**src/rtl/alu_seq_if.sv**
```systemverilog
// rtl/alu_seq_if.sv - command, result and downstream ALU bus of the ALU sequencer
interface alu_seq_if;
   // command channel
   logic       in_valid;
   logic       in_ready;
   logic [3:0] in_a;
   logic [3:0] in_b;
   logic [2:0] in_op;
   logic       in_wide;
   // result channel
   logic       out_valid;
   logic       out_ready;
   logic [7:0] out_data;
   logic       out_err;
   logic [7:0] out_count;
   // downstream registered ALU
   logic [3:0] alu_a;
   logic [3:0] alu_b;
   logic [4:0] alu_f;
   logic       alu_v;
   logic       alu_clr_n;
   logic [3:0] alu_y;

   modport slave (
      input  in_valid, in_a, in_b, in_op, in_wide, out_ready, alu_y,
      output in_ready, out_valid, out_data, out_err, out_count,
      output alu_a, alu_b, alu_f, alu_v, alu_clr_n
   );

   modport master (
      output in_valid, in_a, in_b, in_op, in_wide, out_ready, alu_y,
      input  in_ready, out_valid, out_data, out_err, out_count,
      input  alu_a, alu_b, alu_f, alu_v, alu_clr_n
   );
endinterface

```
**src/rtl/alu_seq.sv**
```systemverilog
// rtl/alu_seq.sv - sequencer issuing one or two nibble operations to an external registered ALU
module alu_seq (
   input  logic     CLK,
   input  logic     CLR,
   alu_seq_if.slave bus
);

   typedef enum logic [2:0] {IDLE, ISS0, CAP0, ISS1, CAP1, OUT} state_t;

   localparam logic [2:0] OP_ADD = 3'd0;
   localparam logic [2:0] OP_SUB = 3'd1;
   localparam logic [2:0] OP_AND = 3'd2;
   localparam logic [2:0] OP_OR  = 3'd3;
   localparam logic [2:0] OP_SHL = 3'd4;
   localparam logic [2:0] OP_SHR = 3'd5;
   localparam logic [2:0] OP_MUL = 3'd6;
   localparam logic [2:0] OP_DIV = 3'd7;

   localparam logic [4:0] F_IDLE = 5'b11111;

   state_t     state, state_n;
   logic [3:0] a_q, b_q;
   logic [2:0] op_q;
   logic       wide_q;
   logic [7:0] data_q;
   logic       err_q;
   logic [7:0] count_q;

   logic       div_zero_in;
   logic       two_issue;
   logic [4:0] func;
   logic       ready_c;
   logic [3:0] alu_a_c, alu_b_c;
   logic [4:0] alu_f_c;
   logic       alu_v_c;

   // Division by zero is decided on the incoming command so it can bypass the ALU entirely.
   assign div_zero_in = (bus.in_op == OP_DIV) && (bus.in_b == 4'd0);

   // Only arithmetic ops have a meaningful high nibble; logic and shifts stay single issue.
   assign two_issue = wide_q && ((op_q == OP_ADD) || (op_q == OP_SUB) ||
                                 (op_q == OP_MUL) || (op_q == OP_DIV));

   // Translate the latched opcode into the ALU function code.
   always_comb begin
      func = F_IDLE;
      case (op_q)
         OP_ADD:  func = 5'b00010;
         OP_SUB:  func = 5'b00011;
         OP_AND:  func = 5'b01000;
         OP_OR:   func = 5'b01100;
         OP_SHL:  func = 5'b00000;
         OP_SHR:  func = 5'b10000;
         OP_MUL:  func = 5'b00100;
         OP_DIV:  func = 5'b00110;
         default: func = F_IDLE;
      endcase
   end

   // State register, operand latch, result capture and completion counter.
   always_ff @(posedge CLK) begin
      if (CLR) begin
         state   <= IDLE;
         a_q     <= 4'd0;
         b_q     <= 4'd0;
         op_q    <= 3'd0;
         wide_q  <= 1'b0;
         data_q  <= 8'd0;
         err_q   <= 1'b0;
         count_q <= 8'd0;
      end else begin
         state <= state_n;
         case (state)
            IDLE: begin
               if (bus.in_valid) begin
                  a_q    <= bus.in_a;
                  b_q    <= bus.in_b;
                  op_q   <= bus.in_op;
                  wide_q <= bus.in_wide;
                  data_q <= 8'd0;
                  err_q  <= div_zero_in;
               end
            end
            CAP0: data_q[3:0] <= bus.alu_y;
            CAP1: data_q[7:4] <= bus.alu_y;
            OUT: begin
               if (bus.out_ready) begin
                  count_q <= count_q + 8'd1;
               end
            end
            default: ;
         endcase
      end
   end

   // Next state and ALU drive; the ALU sees the idle code with zero operands outside issue/capture.
   always_comb begin
      state_n = state;
      ready_c = 1'b0;
      alu_a_c = 4'd0;
      alu_b_c = 4'd0;
      alu_f_c = F_IDLE;
      alu_v_c = 1'b0;
      case (state)
         IDLE: begin
            ready_c = 1'b1;
            if (bus.in_valid) begin
               state_n = div_zero_in ? OUT : ISS0;
            end
         end
         ISS0, CAP0: begin
            alu_a_c = a_q;
            alu_b_c = b_q;
            alu_f_c = func;
            if (state == ISS0) begin
               state_n = CAP0;
            end else begin
               state_n = two_issue ? ISS1 : OUT;
            end
         end
         ISS1, CAP1: begin
            alu_a_c = a_q;
            alu_b_c = b_q;
            alu_f_c = func;
            alu_v_c = 1'b1;
            state_n = (state == ISS1) ? CAP1 : OUT;
         end
         OUT: begin
            if (bus.out_ready) begin
               state_n = IDLE;
            end
         end
         default: state_n = IDLE;
      endcase
   end

   assign bus.in_ready  = ready_c;
   assign bus.out_valid = (state == OUT);
   assign bus.out_data  = data_q;
   assign bus.out_err   = err_q;
   assign bus.out_count = count_q;
   assign bus.alu_a     = alu_a_c;
   assign bus.alu_b     = alu_b_c;
   assign bus.alu_f     = alu_f_c;
   assign bus.alu_v     = alu_v_c;
   assign bus.alu_clr_n = ~CLR;

endmodule

```
**src/flat_wrapper.sv**
```systemverilog
// flat-port wrapper written by rule: the top's interface ports become plain ports
module alu_seq_flat 
  (CLK, CLR, bus_in_valid, bus_in_a, bus_in_b, bus_in_op, bus_in_wide, bus_out_ready, bus_alu_y, bus_in_ready, bus_out_valid, bus_out_data, bus_out_err, bus_out_count, bus_alu_a, bus_alu_b, bus_alu_f, bus_alu_v, bus_alu_clr_n);
  alu_seq_if bus_i ();
  input  logic CLK;
  input  logic CLR;
  input wire logic [$bits(bus_i.in_valid)-1:0] bus_in_valid;
  input wire logic [$bits(bus_i.in_a)-1:0] bus_in_a;
  input wire logic [$bits(bus_i.in_b)-1:0] bus_in_b;
  input wire logic [$bits(bus_i.in_op)-1:0] bus_in_op;
  input wire logic [$bits(bus_i.in_wide)-1:0] bus_in_wide;
  input wire logic [$bits(bus_i.out_ready)-1:0] bus_out_ready;
  input wire logic [$bits(bus_i.alu_y)-1:0] bus_alu_y;
  output wire logic [$bits(bus_i.in_ready)-1:0] bus_in_ready;
  output wire logic [$bits(bus_i.out_valid)-1:0] bus_out_valid;
  output wire logic [$bits(bus_i.out_data)-1:0] bus_out_data;
  output wire logic [$bits(bus_i.out_err)-1:0] bus_out_err;
  output wire logic [$bits(bus_i.out_count)-1:0] bus_out_count;
  output wire logic [$bits(bus_i.alu_a)-1:0] bus_alu_a;
  output wire logic [$bits(bus_i.alu_b)-1:0] bus_alu_b;
  output wire logic [$bits(bus_i.alu_f)-1:0] bus_alu_f;
  output wire logic [$bits(bus_i.alu_v)-1:0] bus_alu_v;
  output wire logic [$bits(bus_i.alu_clr_n)-1:0] bus_alu_clr_n;
  assign bus_i.in_valid = bus_in_valid;
  assign bus_i.in_a = bus_in_a;
  assign bus_i.in_b = bus_in_b;
  assign bus_i.in_op = bus_in_op;
  assign bus_i.in_wide = bus_in_wide;
  assign bus_i.out_ready = bus_out_ready;
  assign bus_i.alu_y = bus_alu_y;
  assign bus_in_ready = bus_i.in_ready;
  assign bus_out_valid = bus_i.out_valid;
  assign bus_out_data = bus_i.out_data;
  assign bus_out_err = bus_i.out_err;
  assign bus_out_count = bus_i.out_count;
  assign bus_alu_a = bus_i.alu_a;
  assign bus_alu_b = bus_i.alu_b;
  assign bus_alu_f = bus_i.alu_f;
  assign bus_alu_v = bus_i.alu_v;
  assign bus_alu_clr_n = bus_i.alu_clr_n;
  alu_seq u_core (.CLK(CLK), .CLR(CLR), .bus(bus_i));
endmodule
```
**config.mk**
```make
export PLATFORM = ihp-sg13g2
export DESIGN_NAME = alu_seq_flat
export DESIGN_NICKNAME = d
export VERILOG_FILES = /design/src/rtl/alu_seq_if.sv /design/src/rtl/alu_seq.sv /design/src/flat_wrapper.sv
export SDC_FILE = /design/constraint.sdc
export NUM_CORES = 1
export LEC_CHECK = 0
export BUFFER_PORTS_ARGS = -buffer_cell sg13g2_buf_2
export CORE_MARGIN = 17
export CORE_UTILIZATION = 53
export DETAILED_ROUTE_END_ITERATION = 16
export PLACE_DENSITY = 0.81
export SLEW_MARGIN = 0
export SYNTH_ARGS = -nofsm -noshare
export SYNTH_HDL_FRONTEND = slang
export SYNTH_SLANG_ARGS = --single-unit
```
**constraint.sdc**
```tcl
create_clock -name CLK -period 1.4 [get_ports CLK]
set_clock_uncertainty 0.15 [all_clocks]
set_input_delay 0.07 -clock CLK [delete_from_list [all_inputs] [get_ports CLK]]
set_output_delay 0.07 -clock CLK [all_outputs]
set_load 0.005 [all_outputs]
```
==> flow_summary_export.csv, run 1 <==
group,metric,value,unit
synth,synth-seq-cells,37,
synth,netlist.area_leader.share,0.527,
worst_setup_path,cp_data_required_time,1.35,ns
worst_setup_path,crit_path_max_fanout,5,
clock_network,clk_latency,0.22,ns
synth,yosysMostFrequentCell,"dfrbpq_1",
timing,hold_violations,0,
routing,wire_per_inst,20.1,um
grt,grt_usage,0.0769,
worst_setup_path,reg2reg_to,"u_core.bus.out_data[7]$_SDFFE_PP0P_",
synth,synth.avg_cell_area,16.5,sq um
timing,fin_tns_setup,0,ns
synth,syn-instance-count,209,
synth,synthMuxAreaShare,0.0211,
die,rows,20,
worst_setup_path,cp.arrival,1.31,ns
clock_network,clkTransAtPathRegs,0.04,ns
die,nWellTaps,0,
die,die_y,115,um
timing,fanout_violations,0,
placed_design,dp_hpwl,5080,um
placed_design,place_inst,301,
min_path,min_path_type,"register to register",
placed_design,place_area,0.00412,sq mm
power,p_int,1890,uW
min_path,whs_endpoint,"u_core.a_q[1]$_SDFFE_PP0P_",
synth,synth-compound-area-share,0.0891,
grt,grt_pass1_wl,10900,um
routing,vias_per_cell,5.14,
layout,layout.cells.non_filler,336,
worst_setup_path,worstSetupStartpointType,"register",
worst_setup_path,cpMaxStageDelayCell,"dlygate4sd3_1",
placed_design,place.gp.congestion,0.509,
timing,fin_crit,1.36,ns
layout,fillCellCount,267,
layout,post-route-cell-area,0.00463,sq mm
layout,drive_gt1_frac,0.202,
die,boundaryPins,54,
layout,diodes,0,
synth,synth_cell_types,29,
synth,synth-simple-area-share,0.260,
power,vdd_drop_max,4.91,mV
timing,slew_headroom,0.895,
placed_design,numPortBuffers,53,
worst_setup_path,max_stage_delay,0.38,ns
layout,nNetsFinal,355,
worst_setup_path,critPathBufInv,1,
layout,area_growth,34.5,%
clock_network,cts_tree,"done",
clock_network,root_buffer,"buf_4",
synth,synth_comb_area_leader,"simple AND/OR/NAND/NOR gates",
routing,metal2Wirelength,3850,um
power,clkPwrFrac,0.206,
worst_setup_path,r2r-start,"u_core.state[0]$_SDFFE_PP0P_",
power,p_leak,0.119,uW
worst_setup_path,crit_chain,"nor2_2 -> and2_1 -> a22oi_1 -> nor2_1 -> dlygate4sd3_1",
die,dieArea,0.0131,sq mm
grt,grt_max_degree,9,
die,core-area,0.00606,sq mm
clock_network,numClockSinks,37,
routing,wl,6750,um
routing,wl_metal4,169,um
routing,num_vias,1728,
synth,synth_commonest_cells,"dfrbpq_1, nand2_1, a21oi_1",
status,status,"finished clean",
die,die_x,115,um
routing,metal3_length,2720,um
timing,tightestPinTransition,0.262,ns
power,p_switching,417,uW
timing,drv_slew,0,
worst_setup_path,critPathTopFamily,"simple AND/OR/NAND/NOR gates",
synth,synth_top_area_cell,"dfrbpq_1",
timing,fmax,0.736,GHz
min_path,hold_depth,2,
power,p_sw_frac,0.181,
worst_setup_path,worst_setup_path_end_kind,"register",
power,pwr-share-seq,0.657,
synth,netlist_area,0.00344,sq mm
grt,grt_antenna_before_repair,0,
power,combPwrFrac,0.137,
synth,yosys_warnings,1,
worst_setup_path,regToRegSetupSlack,0.04,ns
grt,grt_pass1_vias,1834,
synth,synth_xor_area_frac,0.0380,
timing,holdWs,0.149,ns
synth,yosysSeqAreaShare,0.527,
worst_setup_path,reg2reg_depth,5,
power,power_density,498,mW/mm^2
clock_network,htreeDepth,3,
timing,setup_viol,0,
timing,rsz0062_at_grt,"false",
clock_network,clock_path_buffers,2,
grt,overflow,0,
worst_setup_path,critical_path_class,"register to register",
synth,synth_area_leaders,"dfrbpq_1, nand2_1, a21oi_1",
routing,ant_nets,0,
timing,fin_crit_sh,0.970,
routing,dr.pass1.iters,4,
min_path,min_from,"u_core.a_q[1]$_SDFFE_PP0P_",
power,total_power,2300,uW
routing,drc_errors,0,
run,maxCapViolCount,0,
die,initial_utilization,0.568,
synth,synth-main-ff-cell,"dfrbpq_1",
routing,initialDrtViolationCount,141,
clock_network,cts_buffers,9,
==> cells in the final DEF, fill, tap and decap left out <==
cell type       n
tiehi          37
nand2_2         1
a21oi_1        20
buf_4           9
buf_1          17
nor3_2          1
nor3_1          2
a21o_1          1
or2_1           1
o21ai_1         6
nand2b_1        9
buf_2          55
nand3b_1        2
xnor2_1         7
mux2_1          4
a221oi_1        1
nor2_2          2
nor4_1          4
nand3_1        12
inv_1          11
dfrbpq_1       37
and2_1         10
nand2_1        35
xor2_1          2
nor2b_1         5
dlygate4sd3_1  20
nand4_1         5
nor2_1         16
a22oi_1         4
==> metrics by stage <==
step / util / worst slack, ns
floorplan: - / 0.324
global placement: 0.681 / 0.262
detailed placement: 0.681 / 0.221
CTS: 0.759 / 0.00256
global route: 0.763 / 0.00352
finish: 0.763 / 0.0417
==> state kept, by name (all words and copies together) (netlist names) <==
signal	flops
u_core.wide_q	1
u_core.a_q	4
u_core.b_q	4
u_core.func	5
u_core.bus.out_data	8
u_core.bus.out_err	1
u_core.bus.out_count	8
u_core.op_q	3
u_core.state	3
==> worst register-to-register path, stage delays in order, from the launching register on <==
cell           delay [ns]
dfrbpq_1             0.23
nor2_2               0.14
and2_1               0.18
a22oi_1              0.09
nor2_1               0.07
dlygate4sd3_1        0.38
==> cell families after synthesis <==
group,Yosys count
AOI/OAI and AO/OA,32
xor gates and xnor gates,9
buffers and inverters,21
DFF,37
muxes,4
other,1
and+or+nand+nor,105
==> final cells by class <==
type / instances / area [sq um] / area share
sequential: 37 / 1810 / 0.392
clock inverter: 3 / 16.3 / 0.00353
timing repair buffer: 92 / 949 / 0.205
tie: 37 / 269 / 0.0580
inverter: 8 / 43.5 / 0.00941
multi-input combinational: 150 / 1410 / 0.304
clock buffer: 9 / 131 / 0.0282
==> power by group through the flow <==
stage | clock, uW | combinational (uW) | sequential, uW
5_1_grt | 534 | 351 | 1520
3_3_place_gp | 0 | 268 | 1530
3_5_place_dp | 0 | 274 | 1530
2_1_floorplan | 0 | 197 | 1520
4_1_cts | 486 | 309 | 1510
6_report | 474 | 316 | 1510
==> timing repair <==
item | in CTS | in global routing
endpoints found under the hold margin | 29 | 0
hold buffers | 20 | 0
endpoints found under the setup margin | 8 | 14
setup buffers | 0 | 3
gates resized for setup | 1 | 2
gates cloned | 0 | 0
pin swaps | 0 | 1
==> per-layer routing <==
metal / track usage / vias to the layer above / part of all wire
Metal5: 0 / - / 0
Metal4: 0 / 0 / 0.025
Metal1: - / 938 / -
Metal2: 0.207 / 762 / 0.57
Metal3: 0.112 / 28 / 0.40
==> how the worst max path moves through the flow <==
stage                                             from  cells past startpoint                                   end  slack (ns)
final                     u_core.state[0]$_SDFFE_PP0P_                      5   u_core.bus.out_data[7]$_SDFFE_PP0P_        0.04
after global routing      u_core.state[0]$_SDFFE_PP0P_                      5   u_core.bus.out_data[7]$_SDFFE_PP0P_       0.004
after CTS                 u_core.state[2]$_SDFFE_PP0P_                      5                          bus_alu_a[3]       0.003
after detailed placement  u_core.state[0]$_SDFFE_PP0P_                      5            u_core.b_q[1]$_SDFFE_PP0P_        0.22
after global placement    u_core.state[0]$_SDFFE_PP0P_                      4  u_core.bus.out_count[7]$_SDFFE_PP0P_        0.26
after floorplan           u_core.state[2]$_SDFFE_PP0P_                      6  u_core.bus.out_count[6]$_SDFFE_PP0P_        0.32
No activity file was read; power rests on OpenSTA's default activity.
==> inputs of run 2 (changes only) <==
--- a/config.mk
+++ b/config.mk
@@ -8,4 +8,6 @@
 export BUFFER_PORTS_ARGS = -buffer_cell sg13g2_buf_2
+export CORE_ASPECT_RATIO = 0.7
 export CORE_MARGIN = 17
 export CORE_UTILIZATION = 53
+export CTS_CLUSTER_DIAMETER = 80
 export DETAILED_ROUTE_END_ITERATION = 16
==> constraint.sdc (replaced) <==
create_clock -name CLK -period 1.4 [get_ports CLK]
set_clock_uncertainty 0.15 [all_clocks]
set_input_delay 0.14 -clock CLK [delete_from_list [all_inputs] [get_ports CLK]]
set_output_delay 0.14 -clock CLK [all_outputs]
set_load 0.005 [all_outputs]
==> flow_summary_export.csv, run 2 (synthesis results as in run 1) <==
group,metric,value,unit
timing,setup_viol,0,
timing,fin_crit,1.31,ns
worst_setup_path,cp.arrival,1.02,ns
die,die_x,130,um
die,boundaryPins,54,
timing,fin_ws,0.0926,ns
routing,drc_errors,0,
die,dieArea,0.0132,sq mm
routing,wire_per_inst,20.0,um
min_path,min_path_type,"input port to register",
layout,final_cell_mix,"buf_2, dfrbpq_1, tiehi, nand2_1, a21oi_1",
worst_setup_path,cp-startpoint,"CLR",
die,core-area,0.00617,sq mm
power,combPwrFrac,0.132,
status,status,"finished clean",
worst_setup_path,critical_path_class,"input port to output port",
routing,initialDrtViolationCount,67,
layout,nNetsFinal,348,
worst_setup_path,r2r-start,"u_core.state[1]$_SDFFE_PP0P_",
power,p_switching,417,uW
power,p_int,1880,uW
placed_design,post-place-ws,0.219,ns
worst_setup_path,crit_path_max_fanout,8,
routing,ant_nets,0,
worst_setup_path,crit_chain,"dlygate4sd3_1 -> buf_2 -> buf_2 -> buf_1 -> inv_1 -> buf_2",
power,p_leak,0.125,uW
power,total_power,2300,uW
grt,overflow,0,
clock_network,clk_latency,0.22,ns
timing,drv_slew,0,
power,pwr-share-seq,0.659,
layout,area_growth,32.2,%
power,p_sw_frac,0.182,
grt,grt_pass1_wl,10700,um
clock_network,numClockSinks,37,
timing,rsz0062_at_grt,"false",
routing,num_vias,1663,
timing,hold_violations,0,
worst_setup_path,crit_top_cell,"buf_2",
worst_setup_path,max_stage_delay,0.35,ns
timing,slew_headroom,0.894,
min_path,min_from,"bus_in_valid",
placed_design,dp_hpwl,4890,um
die,initial_utilization,0.558,
worst_setup_path,regToRegSetupSlack,0.19,ns
grt,grt_usage,0.0719,
run,maxCapViolCount,0,
timing,fmax,0.765,GHz
layout,fillCellCount,290,
power,vdd_drop_max,5.77,mV
die,nWellTaps,0,
worst_setup_path,worstSetupStartpointType,"input port",
worst_setup_path,worst_setup_path_end_kind,"output port",
routing,wl,6570,um
timing,fin_crit_sh,0.934,
die,die_y,101,um
clock_network,cts_buffers,9,
grt,grt_pass1_vias,1745,
clock_network,clock_path_buffers,2,
clock_network,cts_tree,"done",
grt,grt_antenna_before_repair,0,
timing,fanout_violations,0,
routing,vias_per_cell,5.05,
timing,tightestPinTransition,0.266,ns
power,clkPwrFrac,0.209,
power,power_density,505,mW/mm^2
worst_setup_path,cpMaxStageDelayCell,"dlygate4sd3_1",
timing,holdWs,0.0113,ns
die,rows,17,
worst_setup_path,cp_data_required_time,1.11,ns
layout,diodes,0,
routing,dr.pass1.iters,4,
worst_setup_path,critPathTopFamily,"buffers and inverters",
clock_network,root_buffer,"buf_4",
grt,grt_max_degree,9,
clock_network,htreeDepth,3,
placed_design,place.gp.congestion,0.514,
worst_setup_path,critPathBufInv,6,
clock_network,clkTransAtPathRegs,0.04,ns
clock_network,cts_setup_buffers,0,
timing,fin_tns_setup,0,ns
layout,layout_commonest_cell,"buf_2",
layout,drive_gt1_frac,0.207,
placed_design,numPortBuffers,53,
run 2: cell count changes in the layout (fill, tap and decap cells not counted):
cell	change
dlygate4sd3_1	-3
buf_1	-4
run 2: routing by layer:
metal	global-route usage	part of all wire	routed length, um
Metal5	0	0	0
Metal2	0.188	0.55	3600
Metal3	0.110	0.43	2850
Metal4	0	0.017	111
run 2: cell type report:
| cell class | count | area, sq um | area share |
|---|---|---|---|
| sequential | 37 | 1810 | 0.398 |
| inverter | 8 | 43.5 | 0.00957 |
| clock buffer | 9 | 131 | 0.0287 |
| timing repair buffer | 85 | 871 | 0.191 |
| multi-input combinational | 150 | 1410 | 0.309 |
| clock inverter | 3 | 16.3 | 0.00359 |
| tie | 37 | 269 | 0.0590 |
run 2: worst paths after layout:
kind	end	depth (start not counted)
hold / removal	u_core.state[2]$_SDFFE_PP0P_	3
setup reg to reg	u_core.a_q[3]$_SDFFE_PP0P_	5
setup / recovery	bus_alu_clr_n	6
hold reg to reg	u_core.b_q[3]$_SDFFE_PP0P_	2
run 2: tightest hold or removal path: cells and delay by family:
| kind | cells | cell delay (ns) |
|---|---|---|
| AND/OR/NAND/NOR | 2 | 0.12 |
| buffers and inverters | 1 | 0.08 |
run 2: metrics by stage:
stage                     instance area (sq um)  utilization  instances
after floorplan                            3700            -        245
after global placement                     4120        0.668        300
after detailed placement                   4120        0.668        300
after CTS                                  4550        0.737        329
after global routing                       4550        0.737        329
final                                      4550        0.737        329
run 2: power by group through the flow:
stage / Combinational, uW / Clock [uW] / Sequential, uW
floorplan: 197 / 0 / 1520
global placement: 264 / 0 / 1530
detailed placement: 270 / 0 / 1530
CTS: 301 / 495 / 1510
global route: 340 / 545 / 1520
finish: 304 / 480 / 1510
run 2: timing repair:
action | CTS | global route
endpoints found under the setup margin | 3 | 13
hold endpoints to repair | 23 | 0
hold buffers | 17 | 0
gates resized for setup | 1 | 1
gates cloned | 0 | 0
==> inputs of run 3 (changes only) <==
RECOVER_POWER = 25   (was default)
TNS_END_PERCENT = 100   (was default)
==> flow_summary_export.csv, run 3 (synthesis results as in run 1) <==
group,metric,value,unit
layout,diodes,0,
grt,grt_usage,0.0719,
status,status,"finished clean",
timing,fin_ws,0.0887,ns
timing,rsz0062_at_grt,"false",
timing,tightestPinTransition,0.265,ns
timing,drv_slew,0,
grt,grt_pass1_vias,1745,
timing,fanout_violations,0,
clock_network,clkTransAtPathRegs,0.04,ns
run,maxCapViolCount,0,
layout,drive_gt1_frac,0.161,
worst_setup_path,worstSetupStartpointType,"input port",
worst_setup_path,critPathBufInv,6,
grt,overflow,0,
clock_network,cts_setup_buffers,0,
power,p_leak,0.125,uW
die,die_y,101,um
power,vdd_drop_max,5.78,mV
die,core-area,0.00617,sq mm
layout,layout_commonest_cell,"buf_2",
clock_network,cts_buffers,9,
routing,vias_per_cell,5.06,
die,initial_utilization,0.558,
clock_network,cts_tree,"done",
layout,final_cell_mix,"buf_2, dfrbpq_1, tiehi, nand2_1, buf_1",
die,boundaryPins,54,
routing,metal2Wirelength,3600,um
clock_network,numClockSinks,37,
worst_setup_path,worst_setup_path_end_kind,"output port",
routing,top_layer,"Metal4",
placed_design,dp_hpwl,4890,um
worst_setup_path,crit_top_cell,"buf_2",
grt,grt_pass1_wl,10700,um
clock_network,clock_path_buffers,2,
min_path,min_path_type,"input port to register",
worst_setup_path,crit_path_max_fanout,8,
layout,post-route-cell-area,0.00452,sq mm
routing,wl,6600,um
timing,fin_crit_sh,0.937,
timing,fmax,0.763,GHz
placed_design,place.gp.congestion,0.514,
routing,num_vias,1666,
worst_setup_path,cp.arrival,1.02,ns
worst_setup_path,crit_chain,"dlygate4sd3_1 -> buf_2 -> buf_2 -> buf_1 -> inv_1 -> buf_2",
worst_setup_path,max_stage_delay,0.35,ns
power,power_density,508,mW/mm^2
routing,dr.pass1.iters,5,
timing,slew_headroom,0.895,
timing,hold_violations,0,
routing,drc_errors,0,
worst_setup_path,critical_path_class,"input port to output port",
grt,grt_antenna_before_repair,0,
die,dieArea,0.0132,sq mm
die,rows,17,
layout,area_growth,31.4,%
clock_network,clk_latency,0.22,ns
grt,grt_max_degree,9,
worst_setup_path,cp_data_required_time,1.11,ns
placed_design,place_area,0.00412,sq mm
routing,wl_metal4,111,um
timing,setup_viol,0,
clock_network,root_buffer,"buf_4",
routing,metal3_length,2880,um
worst_setup_path,cpMaxStageDelayCell,"dlygate4sd3_1",
placed_design,post-place-ws,0.219,ns
placed_design,numPortBuffers,53,
die,nWellTaps,0,
power,total_power,2300,uW
timing,fin_crit,1.31,ns
routing,wire_per_inst,20.0,um
die,die_x,130,um
routing,initialDrtViolationCount,66,
clock_network,htreeDepth,3,
routing,ant_nets,0,
timing,fin_tns_setup,0,ns
layout,nNetsFinal,348,
worst_setup_path,critPathTopFamily,"buffers and inverters",
-- run 3: repair_timing --
item	in CTS	in global routing
gates resized for setup	1	1
hold endpoints to repair	23	0
endpoints found under the setup margin	3	13
hold buffers	17	0
gates cloned	0	0
-- run 3: where the power goes --
part           total (uW)  internal (uW)  switching (uW)
clock network         481            242             240
logic                 302            145             157
registers            1510           1490            21.9
-- run 3: tightest hold or removal path, delay by kind of cell --
| family | cells | cell delay (ns) |
|---|---|---|
| AND/OR/NAND/NOR | 2 | 0.12 |
| buffers and inverters | 1 | 0.08 |
-- run 3: final cells by class --
| cell class | instances | area, sq um |
|---|---|---|
| clock buffers | 9 | 131 |
| multi-input cells | 150 | 1410 |
| inverters | 8 | 43.5 |
| tie cells | 37 | 269 |
| fillers | 297 | 1650 |
| flip-flops and latches | 37 | 1810 |
| clock inverters | 3 | 16.3 |
| repair buffers | 85 | 844 |
-- run 3: final timing paths --
kind              cells after the start  slack [ns]                      endpoint                    startpoint
setup / recovery                      6        0.09                 bus_alu_clr_n                           CLR
hold / removal                        3       0.009  u_core.state[2]$_SDFFE_PP0P_                  bus_in_valid
setup reg to reg                      5        0.19    u_core.a_q[3]$_SDFFE_PP0P_  u_core.state[1]$_SDFFE_PP0P_
hold reg to reg                       2        0.15    u_core.b_q[3]$_SDFFE_PP0P_    u_core.b_q[3]$_SDFFE_PP0P_
-- run 3: metal layers --
| layer | up-vias | global-route usage |
|---|---|---|
| Metal2 | 715 | 0.188 |
| Metal4 | 0 | 0 |
| Metal3 | 25 | 0.110 |
| Metal5 | - | 0 |
| Metal1 | 926 | - |
-- run 3: stage by stage --
| step | hold slack [ns] | util | std cells |
|---|---|---|---|
| 3_5_place_dp | 0.139 | 0.668 | 300 |
| 3_3_place_gp | 0.138 | 0.668 | 300 |
| 6_report | 0.00937 | 0.733 | 329 |
| 5_1_grt | 0.00186 | 0.733 | 329 |
| 2_1_floorplan | 0.0958 | - | 245 |
| 4_1_cts | 0.00423 | 0.737 | 329 |
